[src/rtl/mi_iq_2.sv]
// Dual-issue instruction queue between fetch and the two decode slots.
// Circular storage of {inst, pc}. Up to two entries are accepted and up to
// two are retired per cycle. Flushes on redirect.
module mi_iq_2 #(
    parameter int unsigned INST_DW = 32,
    parameter int unsigned INST_AW = 32,
    parameter int unsigned DEPTH   = 8,
    parameter int unsigned PTR_W   = 3
) (
    input  logic               clk,
    input  logic               rst,
    input  logic               flush_i,
    input  logic               in_vld0_i,
    input  logic [INST_DW-1:0] in_inst0_i,
    input  logic [INST_AW-1:0] in_pc0_i,
    input  logic               in_vld1_i,
    input  logic [INST_DW-1:0] in_inst1_i,
    input  logic [INST_AW-1:0] in_pc1_i,
    output logic               in_rdy_o,
    output logic               out_vld0_o,
    output logic [INST_DW-1:0] out_inst0_o,
    output logic [INST_AW-1:0] out_pc0_o,
    output logic               out_vld1_o,
    output logic [INST_DW-1:0] out_inst1_o,
    output logic [INST_AW-1:0] out_pc1_o,
    input  logic [1:0]         deq_cnt_i,
    output logic [PTR_W:0]     cnt_o
);

    localparam int unsigned      CNT_W = PTR_W + 1;
    localparam logic [INST_DW-1:0] NOP = INST_DW'(32'h0000_0013);

    logic [INST_DW-1:0] inst_q [DEPTH];
    logic [INST_AW-1:0] pc_q   [DEPTH];

    logic [PTR_W-1:0] head;
    logic [PTR_W-1:0] tail;
    logic [CNT_W-1:0] count;

    logic [PTR_W-1:0] head_p1;
    logic [PTR_W-1:0] tail_p1;
    logic             rdy;
    logic             wr0;
    logic             wr1;
    logic [1:0]       push;
    logic [1:0]       req;
    logic [1:0]       pop;

    // Enqueue/dequeue amounts: push only with two free slots, pop clamped to occupancy
    always_comb begin
        rdy     = (count <= CNT_W'(DEPTH - 2));
        wr0     = rdy & in_vld0_i;
        wr1     = wr0 & in_vld1_i;
        push    = wr1 ? 2'd2 : (wr0 ? 2'd1 : 2'd0);
        req     = (deq_cnt_i == 2'd3) ? 2'd2 : deq_cnt_i;
        pop     = (CNT_W'(req) > count) ? count[1:0] : req;
        head_p1 = head + PTR_W'(1);
        tail_p1 = tail + PTR_W'(1);
    end

    // Pointer and occupancy update; reset beats flush beats normal traffic
    always_ff @(posedge clk) begin
        if (rst) begin
            head  <= '0;
            tail  <= '0;
            count <= '0;
        end else if (flush_i) begin
            head  <= '0;
            tail  <= '0;
            count <= '0;
        end else begin
            head  <= head + PTR_W'(pop);
            tail  <= tail + PTR_W'(push);
            count <= count + CNT_W'(push) - CNT_W'(pop);
        end
    end

    // Entry storage; slot 0 lands at tail, the younger slot 1 at tail+1
    always_ff @(posedge clk) begin
        if (!rst && !flush_i) begin
            if (wr0) begin
                inst_q[tail] <= in_inst0_i;
                pc_q[tail]   <= in_pc0_i;
            end
            if (wr1) begin
                inst_q[tail_p1] <= in_inst1_i;
                pc_q[tail_p1]   <= in_pc1_i;
            end
        end
    end

    // Decode view of the two oldest entries; invalid slots show a NOP at pc 0
    always_comb begin
        in_rdy_o    = rdy;
        cnt_o       = count;
        out_vld0_o  = (count >= CNT_W'(1));
        out_vld1_o  = (count >= CNT_W'(2));
        out_inst0_o = NOP;
        out_pc0_o   = '0;
        out_inst1_o = NOP;
        out_pc1_o   = '0;
        if (out_vld0_o) begin
            out_inst0_o = inst_q[head];
            out_pc0_o   = pc_q[head];
        end
        if (out_vld1_o) begin
            out_inst1_o = inst_q[head_p1];
            out_pc1_o   = pc_q[head_p1];
        end
    end

endmodule
[config.mk]
export PLATFORM = ihp-sg13g2
export DESIGN_NAME = mi_iq_2
export DESIGN_NICKNAME = d
export VERILOG_FILES = /design/src/rtl/mi_iq_2.sv
export SDC_FILE = /design/constraint.sdc
export NUM_CORES = 1
export LEC_CHECK = 0
export CAP_MARGIN = 25
export CORE_MARGIN = 17
export CORE_UTILIZATION = 45
export CTS_CLUSTER_DIAMETER = 40
export DETAILED_ROUTE_END_ITERATION = 10
export DONT_BUFFER_PORTS = 1
export SYNTH_ARGS = -nofsm -noshare
export SYNTH_HDL_FRONTEND = slang
export SYNTH_SLANG_ARGS = --single-unit
[constraint.sdc]
create_clock -name clk -period 1.55 [get_ports clk]
set_input_delay 0.155 -clock clk [delete_from_list [all_inputs] [get_ports clk]]
set_output_delay 0.155 -clock clk [all_outputs]
set_load 0.1 [all_outputs]
==> summary.md, run 1 <==
Dividing the detail-routed wire length by the instance count gives 34.3 um. Setup violations remaining at the end of the flow were counted as 128. Compared with the post-synthesis result, the final layout area differs by 34.6%. In this run the horizontal extent of the chip is 401 um. The run finished, with violations left. Across the run, the number of max-cap violations was 0. The finished layout holds 4,505 standard cells, fillers aside. The floorplan step defined a core boundary enclosing 0.133 mm2. Number of antenna violations at the first check in global routing: 1. The power density over the cells is 647 mW/mm2.

Synthesis produced 3,315 cells. For the pin with the worst max-slew slack, the measured transition is 0.562 ns. For the final database, setup skew stands at 0.0169 ns. For this run, the detailed router's first-pass iteration total came to 5. The sequential cells in the finished layout cover a total of 0.0256 mm2. The tools report the first-pass GRT wire length as 225,000 um. Setup repair after global routing could not meet its margin everywhere.

Counting the fill cells in the layout gives 6,353. The run gives 1 as the number of synthesis warnings. The vias after detailed routing came out at 28,235.

The number of rows in the core area is 96, and the area used by multi-input combinational logic is 0.0254 mm2. The minimum period implied by the final worst setup slack was 1.79 ns. Most instantiated library cell after synthesis: sg13g2_dfrbpq_1.

The final critical path takes up 116% of the cycle. Dividing the detail-routed via count by the number of cells gives 6.27. Source of the worst register-to-register timing path: cnt_o[3]. The sequential element share of the synthesized area is 42.1%, and the height of the chip is 401 um. Port buffering added 0 buffers. The synthesized design contains 522 register bits. The number of placed instances, taps included, is 4,026.

The worst register-to-register path has a setup slack of 0.01 ns. The detailed-placement wirelength estimate was 111,000 um; the total negative setup slack was -21.68 ns. CTS placed an instance of sg13g2_buf_16 at the clock tree root. The routability congestion estimate from global placement came out at 0.507. The logs give 0 for the tapcell count and 0 for the final count of pins violating max slew.

After clock tree synthesis, the clock-pin slew on the worst setup and hold paths is 0.02 ns. The run gives 0.0657 mm2 as the post-place instance area. Kind of critical path: reg -> out. In this run the count of I/O pins placed on the die edge is 270.

The worst setup path is captured at an output port. The largest net degree at the start of global routing came out at 17. The worst supply voltage drop on vdd was 23.9 mV; the share of final-layout standard cells stronger than drive strength 1 was 22.4%. The logs give 1 for the max-fanout violation count and 0.0608 mm2 for the netlist area before placement.

The completed layout was analyzed and its total power is 52.9 mW. The final critical-path setup slack was -0.241 ns. The violation count after the first detailed-routing iteration is 2,016. STA puts the critical path data required time at 1.39 ns. The worst slew margin relative to its limit is 77.6%, and the initial cell density of the core is 45.6%. The run gives 522 as the clock net sink count. STA classifies the critical path startpoint as a flip-flop. TritonCTS built the clock tree. The number of global-route vias before repair was 28,617; the mean instance size in the synthesized netlist was 18.3 um2. Buffers inserted during clock tree synthesis total 167. The worst hold path begins at deq_cnt_i[1].

Type of the most critical hold path: in -> reg. After global routing the overflow that remains totals 0. The run gives 4,559 as the final-stage net count. The residual antenna-violating net count after detailed routing is 0. Maximum root-to-sink buffer count: 4.

Timing would allow up to 558 MHz. Sorting the synthesized cells by how often they occur yields sg13g2_dfrbpq_1, sg13g2_a22oi_1, sg13g2_o21ai_1. The checks that failed: max-fanout violations, negative setup slack. Area fraction of the dominant cell type after synthesis: 42.1%. The critical path starts at head[1]. By area the synthesized netlist is led by sg13g2_dfrbpq_1, sg13g2_buf_8, sg13g2_a22oi_1. Antenna diode instance count: 0. In this run the worst path has a maximum fanout of 6. For the arrival time of data at the critical path endpoint, the log shows 1.64 ns.

The H-tree was split into 5 levels. The run gives 4110 nW as the leakage power. The post-route cell area was 0.0818 mm2.

Most area-hungry cell type in the Yosys netlist: sg13g2_dfrbpq_1. At the later pin of the worst-skew pair, clock insertion delay measures 0.41 ns. For this run, the leading register cell type out of synthesis is sg13g2_dfrbpq_1.

The run gives 0.161 mm2 as the overall die area. The number of hold-slack violations in the final timing report is 0, and the overall fraction of global-route tracks in use is 12.1%. For this run, design rule violations remaining after detail routing come to 0. For the post-synthesis cell type count, the log shows 37. The final layout contains routed wiring with a total length of 154,000 um.
-- area by class of cell --
type,count,area share [%]
clock buffer,194,10.4
clock inverter,56,0.501
inverter,455,3.10
multi-input combinational,1922,31.0
sequential,522,31.3
tie,522,4.63
timing repair buffer,834,19.1
-- placed cells by master (no fill, tap or decap), types with 39 or more instances in the layout --
cell type / netlist / final
sg13g2_a22oi_1: 515 / 515
sg13g2_nor2_2: 8 / 123
sg13g2_inv_1: 454 / 479
sg13g2_buf_4: 40 / 58
sg13g2_a21oi_2: 0 / 41
sg13g2_mux4_1: 138 / 138
sg13g2_mux2_1: 285 / 276
sg13g2_buf_16: 21 / 262
sg13g2_o21ai_1: 464 / 464
sg13g2_tiehi: 1 / 522
sg13g2_nand2_1: 162 / 156
sg13g2_buf_1: 60 / 142
sg13g2_nor2b_1: 62 / 39
sg13g2_dlygate4sd3_1: 0 / 137
sg13g2_buf_2: 54 / 140
sg13g2_dfrbpq_1: 522 / 515
sg13g2_buf_8: 240 / 289
-- power breakdown --
group / switching (mW) / internal [mW] / total, mW
logic: 4.42 / 3.67 / 8.09
registers: 0.448 / 20.3 / 20.7
clock network: 6.40 / 17.7 / 24.1
total: 11.3 / 41.7 / 52.9
-- final timing paths --
check                           cells after the start             to
worst min-delay path                                5       cnt_o[1]
worst min register to register                      2   inst_q[5][9]
worst max-delay path                                9  out_pc1_o[15]
worst max register to register                      9     pc_q[7][0]
-- worst max-delay path: stages, from the launching register on --
cell and delay, ns:
sg13g2_dfrbpq_2 0.21, sg13g2_buf_2 0.09, sg13g2_buf_8 0.10, sg13g2_buf_16 0.09, sg13g2_buf_16 0.08, sg13g2_buf_16 0.07
sg13g2_mux2_1 0.17, sg13g2_mux4_1 0.22, sg13g2_nor2_2 0.08, sg13g2_buf_8 0.12
-- per-layer routing --
metal,GRT usage [%],routed length [um]
Metal3,20.4,70800
Metal5,0,110
Metal2,28.3,76900
Metal4,0.189,6650
-- metrics by stage --
stage	worst slack [ns]	hold slack [ns]	utilization, %
global route	-0.414	0.0340	61.4
floorplan	-0.160	0.258	-
detailed placement	-0.0875	0.272	49.3
global placement	-0.0831	0.268	49.3
CTS	-0.285	0.00320	59.9
finish	-0.241	0.103	61.4
-- registers in the layout (all words and copies together), names as in the netlist --
signal	count
inst_q	256
pc_q	256
cnt_o	4
head	3
tail	3
-- what timing repair did --
item | CTS | global route
pin swaps | 42 | 67
setup endpoints to repair | 268 | 421
hold buffers | 136 | 1
setup buffers | 43 | 54
resized for setup | 305 | 210
hold endpoints to repair | 516 | 1
-- logic make-up (layout without fill, tap and decap cells) --
group	Yosys count	in the layout	share of synthesized area, %
buf+inv	870	1539	17.4
other cells	1	522	0.0119
mux	423	423	17.2
simple gates	432	432	5.73
compound gates	1060	1060	17.4
flops	522	522	42.1
xor+xnor	7	7	0.167
No activity file was read; power rests on OpenSTA's default activity.
==> run 2, diff against run 1 <==
Settings changed: CORE_ASPECT_RATIO from default to 1.25, CORE_UTILIZATION 45 to 32, CTS_BUF_LIST from default to sg13g2_buf_2 sg13g2_buf_4 sg13g2_buf_8.
==> run 2 against run 1 <==
- sequential cell count did not move
- die area up 37%
- via count shrank 1.2%
- routed wire length grew 4.2%
- the flow still finishes with violations (max-fanout violations, negative setup slack)
- combinational power is 1% lower
- cell count fell by 0.71%
- worst hold slack worse by 0.015 ns
==> summary.md, run 2 (same netlist as run 1, synthesis figures left out) <==
The run finished, with violations left. The final reports fail on max-fanout violations, negative setup slack. In this run the horizontal extent of the chip is 424 um. The total negative setup slack is -19.23 ns, and the register-to-register setup slack is 0.03 ns. The worst-case hold path end point is cnt_o[3].

In this run the remaining antenna-violating nets after routing total 0. Number of global-route vias before repair: 28,086. Power density over the cells: 538 mW/mm2. The min-delay analysis places its worst path in the category in -> reg.

The source of the worst register-to-register timing path was cnt_o[3]. 270 I/O pins were placed. The overall die area came out at 0.221 mm2.

Power consumption: 40.6 mW. After detailed routing, the number of remaining DRC violations is 0. The worst-case IR drop observed on VDD is 9.91 mV. Total grt overflow: 0.

The initial utilization of the core area, before any placement, comes to 32.3%. The library cells used most frequently in the layout, excluding fill and tap cells, are sg13g2_tiehi, sg13g2_a22oi_1, sg13g2_dfrbpq_1. The clock-pin slew on the worst setup and hold paths is 0.03 ns.

Slew at the pin closest to its max-slew limit: 0.335 ns. Startpoint type of the worst setup path: a flip-flop. Relative to the synthesized area, the layout overhead comes to 24.1%. At the later pin of the worst-skew pair, clock insertion delay measures 0.43 ns.

Leaving out fill and tap cells, the most frequent cell in the layout is sg13g2_tiehi. Cells fill 40.0% of the core in the end. The minimum period implied by the final worst setup slack is 1.78 ns, and the detailed-placement wirelength estimate is 123,000 um. The worst slew margin relative to its limit was 86.6%. Routability-driven placement finished with a final weighted congestion of 0.512.

The number of cells on the worst reg-to-reg path is 8. Final count of pins violating max slew: 0. The vias after detailed routing came out at 27,885.

The worst-path maximum fanout is 8. The cell seen most often among critical-path stages was sg13g2_buf_8. The number of rows in the core area came out at 128. The largest net degree at the start of global routing was 17. For the number of H-tree levels, the log shows 4. The peak per-stage delay on the critical path was 0.22 ns; the arrival time of data at the critical path endpoint was 1.62 ns. Counting the buffers created by CTS gives 121. The cell family contributing the most delay on the critical path is buffers and inverters.

The signal on the critical path passes through buf_8, buf_8, buf_8, buf_4, mux2_1, mux4_1, nor2_2, buf_8. At the end of the flow, the number of nets in the layout was 4,520. The count of input and output buffers was 0.

By startpoint and endpoint, the worst setup path is classified as reg -> out. The routed length per placed instance came out at 36.0 um. The count of fill cells added during filler insertion is 11,422. TritonCTS built the clock tree. Critical path capture point type: an output port.

The tightest hold path in the finished design has a slack of 0.0876 ns. The tools report the number of antenna violations at the first check in global routing as 3. The tools report the master cell of the clock root buffer as sg13g2_buf_8. In this run the most critical hold path is launched from deq_cnt_i[1].

For this block, the initial DRC count from the detailed router was 1,759. Setup violations remaining at the end of the flow were counted as 128. The flow inserted 0 tap cells.

The first-pass GRT wire length is 231,000 um, and the total core area is 0.188 mm2. The endpoint identified for the worst register-to-register timing path is inst_q[2][20]. The clock net sink count was 522.

Achievable clock frequency: 563 MHz. Overall fraction of global-route tracks in use: 9.19%. Once layout is done, the placed cells without fillers occupy 0.0754 mm2. For the maximum root-to-sink buffer count, the log shows 3. The max-fanout violation count came out at 1. The worst path uses 115% of the clock period. The tools report the number of iterations in the first detailed-routing pass as 5. Setup repair after global routing could not meet its margin everywhere.

Clock skew on the completed layout was measured at 0.0213 ns. The final critical-path setup slack was -0.227 ns; the max-capacitance violation count was 0. For the data required time at the worst endpoint, the log shows 1.39 ns.

Together, buffers and inverters on the worst path number 5. The number of stages on the worst hold path is 5, and the height of the chip is 521 um. In the routed layout, each cell is associated on average with a via count of 6.23.

The standard cell with the maximum stage delay on the critical path is sg13g2_mux4_1. The logs give 0 for the number of hold-slack violations in the final timing report and 0.0669 mm2 for the post-place instance area. For this block, the routed nets add up to 161,000 um of wire. In the final layout, the share of cells above drive strength 1 is 20.0%.

Summed over all cells, the static leakage comes to 7690 nW.
==> run 2: changes by cell type in the layout (fill, tap and decap cells not counted), moves of 10 or more <==
cell and delta:
sg13g2_buf_2 -23, sg13g2_nor2b_1 +15, sg13g2_a21oi_1 +17, sg13g2_inv_4 +11, sg13g2_nor2b_2 -15, sg13g2_buf_8 +151, sg13g2_inv_1 -10, sg13g2_a21oi_2 -17
sg13g2_buf_1 +46, sg13g2_buf_4 +13, sg13g2_buf_16 -224
==> run 2: worst max-delay path by stage <==
stage,startpoint,end,slack [ns],depth (start not counted)
finish,head[1],out_pc1_o[14],-0.23,8
global placement,cnt_o[3],inst_q[7][24],-0.14,6
CTS,head[1],out_inst0_o[0],-0.30,9
floorplan,head[1],out_inst1_o[27],-0.16,7
detailed placement,cnt_o[3],inst_q[7][24],-0.13,6
global route,head[1],out_inst1_o[3],-0.37,8
==> run 2: cell type report <==
cell class | count | area [um2] | area share [%]
multi-input combinational | 1922 | 25200 | 33.4
timing repair buffer | 841 | 14300 | 18.9
tie | 522 | 3790 | 5.02
antenna | 1 | 5.44 | 0.00722
inverter | 455 | 2530 | 3.36
clock buffer | 147 | 3470 | 4.60
sequential | 522 | 25600 | 33.9
clock inverter | 63 | 562 | 0.746
==> run 2: routing by layer <==
layer / GRT usage, % / up-vias / wire length (um)
Metal5: 0 / - / 115
Metal4: 0.503 / 13 / 7610
Metal3: 15.5 / 881 / 74400
Metal2: 21.3 / 13091 / 78800
Metal1: - / 13900 / -
==> run 2: metrics by stage <==
| step | worst slack, ns | cells |
|---|---|---|
| 5_1_grt | -0.367 | 4473 |
| 3_5_place_dp | -0.130 | 4091 |
| 3_3_place_gp | -0.136 | 4088 |
| 6_report | -0.227 | 4473 |
| 2_1_floorplan | -0.160 | 3836 |
| 4_1_cts | -0.298 | 4448 |
==> run 2: worst min-delay path, cell delays in order <==
cell	delay, ns
sg13g2_nor2b_1	0.03
sg13g2_nor2_1	0.05
sg13g2_o21ai_1	0.06
sg13g2_nand4_1	0.06
sg13g2_a22oi_1	0.09
==> run 2: power by group <==
part           switching (mW)  internal (mW)  total, mW
sequential              0.434           20.3       20.7
clock                    4.71           7.22       11.9
combinational            4.39           3.58       7.97
total                    9.53           31.1       40.6
==> run 2: what timing repair did <==
action | 4_1_cts | 5_1_grt
resized for setup | 171 | 81
endpoints found under the setup margin | 208 | 173
endpoints found under the hold margin | 517 | 1
pin swaps | 8 | 30
setup buffers | 13 | 24
hold buffers | 134 | 1
==> run 3, diff against run 2 <==
Settings changed: CORE_UTILIZATION 32 to 30, PLACE_DENSITY from default to 0.55.
==> run 3 against run 2 <==
- the run still ends with max-fanout violations, negative setup slack unresolved
- power is 5.9% higher
- worst setup slack got worse by 0.18 ns
- highest routed layer unchanged
- critical path depth rose by 1
==> summary.md, run 3 (same netlist as run 1, synthesis figures left out) <==
The H-tree generated during clock tree synthesis spans 5 levels. The floorplan step set the die height to 537 um. The total I/O pin count is 270. Power spread over the standard cell area amounts to 537 mW/mm2. The tools report the power consumption as 43.0 mW. Once layout is complete, the cells apart from fillers number 4,586.

The number of antenna violations at the first check in global routing came out at 4. TritonCTS built the clock tree. Most common cell after layout, fill and taps aside: sg13g2_tiehi. Number of buffer and inverter stages on the critical path: 4. Leaving out fill and tap cells, the most frequent cells in the layout are sg13g2_tiehi, sg13g2_dfrbpq_1, sg13g2_a22oi_1. The logs give 39.9% for the core utilization of the finished layout and 1,596 for the violation count after the first detailed-routing iteration.

Among all stages on the critical path, the largest delay is contributed by sg13g2_a221oi_1. The run gives 0 as the number of hold-slack violations in the final timing report. In this run the core area contains 132 standard-cell rows.

The final critical-path setup slack is -0.403 ns, and the vias after detailed routing is 27,518. Setup repair after global routing could not meet its margin everywhere. The type of the most critical hold path is in -> reg. In this run, placement finished with an instance count of 4,070. The area growth from synthesis to layout was 31.8%; the arrival time of data at the critical path endpoint was 1.80 ns. In this run the worst path has a maximum fanout of 6. The clock-pin slew on the worst setup and hold paths came out at 0.03 ns. In the finished design, the share of the clock period the worst path needs comes to 126%. The tools report the critical path capture point type as an output port.

The worst supply voltage drop on vdd was 14.3 mV; the max-fanout violation count was 1. After global routing the overflow that remains totals 0. STA puts the critical path data required time at 1.39 ns. The clock reaches the later pin of the worst-skew pair after 0.45 ns. For the part of the power in the clock network, the log shows 33.0%. The HPWL after detailed placement is 122,000 um. The share of final-layout standard cells stronger than drive strength 1 was 22.3%.

On the critical path the largest part of the delay comes from buffers and inverters. The total core area was 0.201 mm2. The total setup violations reported at the end of the flow was 131; the overall die area was 0.235 mm2. On the final layout, the worst hold slack is 0.0871 ns. The number of global-route vias before repair was 28,181. Measured against its own limit, the worst slew margin works out to 78.7%. Peak per-stage delay on the critical path: 0.35 ns.

The logs give 522 for the clock net sink count and 162 for the number of CTS-inserted buffers. The net count of the finished layout is 4,636. The run gives 0 as the max-capacitance violation count.

Per report_power, the combinational group accounts for 18.9% of the total. The number of antenna diodes in the final layout is 0. Routed length per placed instance: 35.0 um. The die outline width came out at 437 um. The part of the total power dissipated in sequential elements was 48.1%; the tapcell count was 0. The achievable clock frequency is 512 MHz. The checks that failed: max-fanout violations, negative setup slack. Final count of pins violating max slew: 0.

Net switching is 23.0% of the power. The initial utilization of the core area, before any placement, comes to 30.3%. The tools report the power spent charging and discharging nets as 9.91 mW. The count of unresolved DRC violations after routing is 0, and the residual antenna-violating net count after detailed routing is 0. The number of iterations in the first detailed-routing pass was 5. Counting stages on the worst path, the most repeated cell is sg13g2_buf_16.

For the pin with the worst max-slew slack, the measured transition is 0.533 ns. STA classifies the critical path startpoint as a flip-flop. Leakage power: 8270 nW.

The final layout contains routed wiring with a total length of 161,000 um. Entering global routing, the biggest net connects 17 pins. The via-per-instance ratio is 6.00. The kind of critical path is reg -> out.

The run finished, with violations left. For the finished layout, the period the worst path requires is 1.95 ns. Routability-driven placement finished with a final weighted congestion of 0.505. Cell internal power was estimated by the tool at 33.1 mW.

The master cell of the clock root buffer was sg13g2_buf_8. Counting along the longest clock path gives a buffer depth of 4. The first global-routing pass estimated 230,000 um of wire. The count of input and output buffers is 0. Traced cell by cell, the critical path runs through buf_8, buf_16, mux2_1, nor3_2, a21oi_2, nand2_1, a221oi_1, buf_4, buf_16. Global routing consumed, over all layers together, 8.61% of the routing resources.

On the final layout, the worst clock skew is 0.0164 ns.
[run 3: layout make-up]
cell class	count	area [um2]
flip-flops and latches	522	25600
clock buffers	190	4470
inverters	455	2530
tie cells	522	3790
clock inverters	59	448
repair buffers	916	18000
multi-input cells	1922	25300
fillers	12251	121000
[run 3: worst paths after layout]
check | startpoint | to | slack (ns) | cells after the start
worst min-delay path | deq_cnt_i[0] | cnt_o[0] | 0.09 | 4
worst max register to register | cnt_o[3] | pc_q[0][19] | -0.02 | 11
worst min register to register | inst_q[5][3] | inst_q[5][3] | 0.28 | 2
worst max-delay path | head[1] | out_pc1_o[23] | -0.40 | 9
[run 3: power groups by stage]
stage / Sequential (mW) / Clock, mW / Combinational (mW)
CTS: 20.7 / 14.2 / 8.04
global placement: 20.8 / 0 / 7.10
detailed placement: 20.8 / 0 / 7.18
finish: 20.7 / 14.2 / 8.14
floorplan: 20.7 / 0 / 5.57
global route: 20.8 / 14.9 / 8.75
[run 3: repair_timing]
item	4_1_cts	5_1_grt
setup endpoints to repair	132	553
hold buffers	134	0
setup buffers	57	86
hold endpoints to repair	520	0
pin swaps	45	54
resized for setup	284	247
[run 3: worst register-to-register path, stage delays in order (launching register included)]
cell             delay (ns)
sg13g2_dfrbpq_2        0.19
sg13g2_buf_8           0.07
sg13g2_nand2b_2        0.14
sg13g2_buf_1           0.09
sg13g2_or4_1           0.22
sg13g2_buf_8           0.10
sg13g2_nor2_2          0.11
sg13g2_or2_1           0.16
sg13g2_buf_8           0.14
sg13g2_buf_8           0.09
sg13g2_buf_16          0.07
sg13g2_o21ai_1         0.07
[run 3: metrics by stage]
step	cell area (um2)	setup TNS, ns	setup slack [ns]
finish	80100	-34.86	-0.403
detailed placement	66900	-0.479	-0.171
floorplan	65300	-0.574	-0.160
global placement	66900	-0.285	-0.162
CTS	77500	-45.97	-0.465
global route	80100	-68.10	-0.551
[run 3: per-layer routing]
layer	global-route usage, %	wire, um	up-vias
Metal5	0	70	-
Metal4	0.0617	4450	6
Metal3	14.8	75000	633
Metal2	20.0	81100	12718
Metal1	-	-	14161
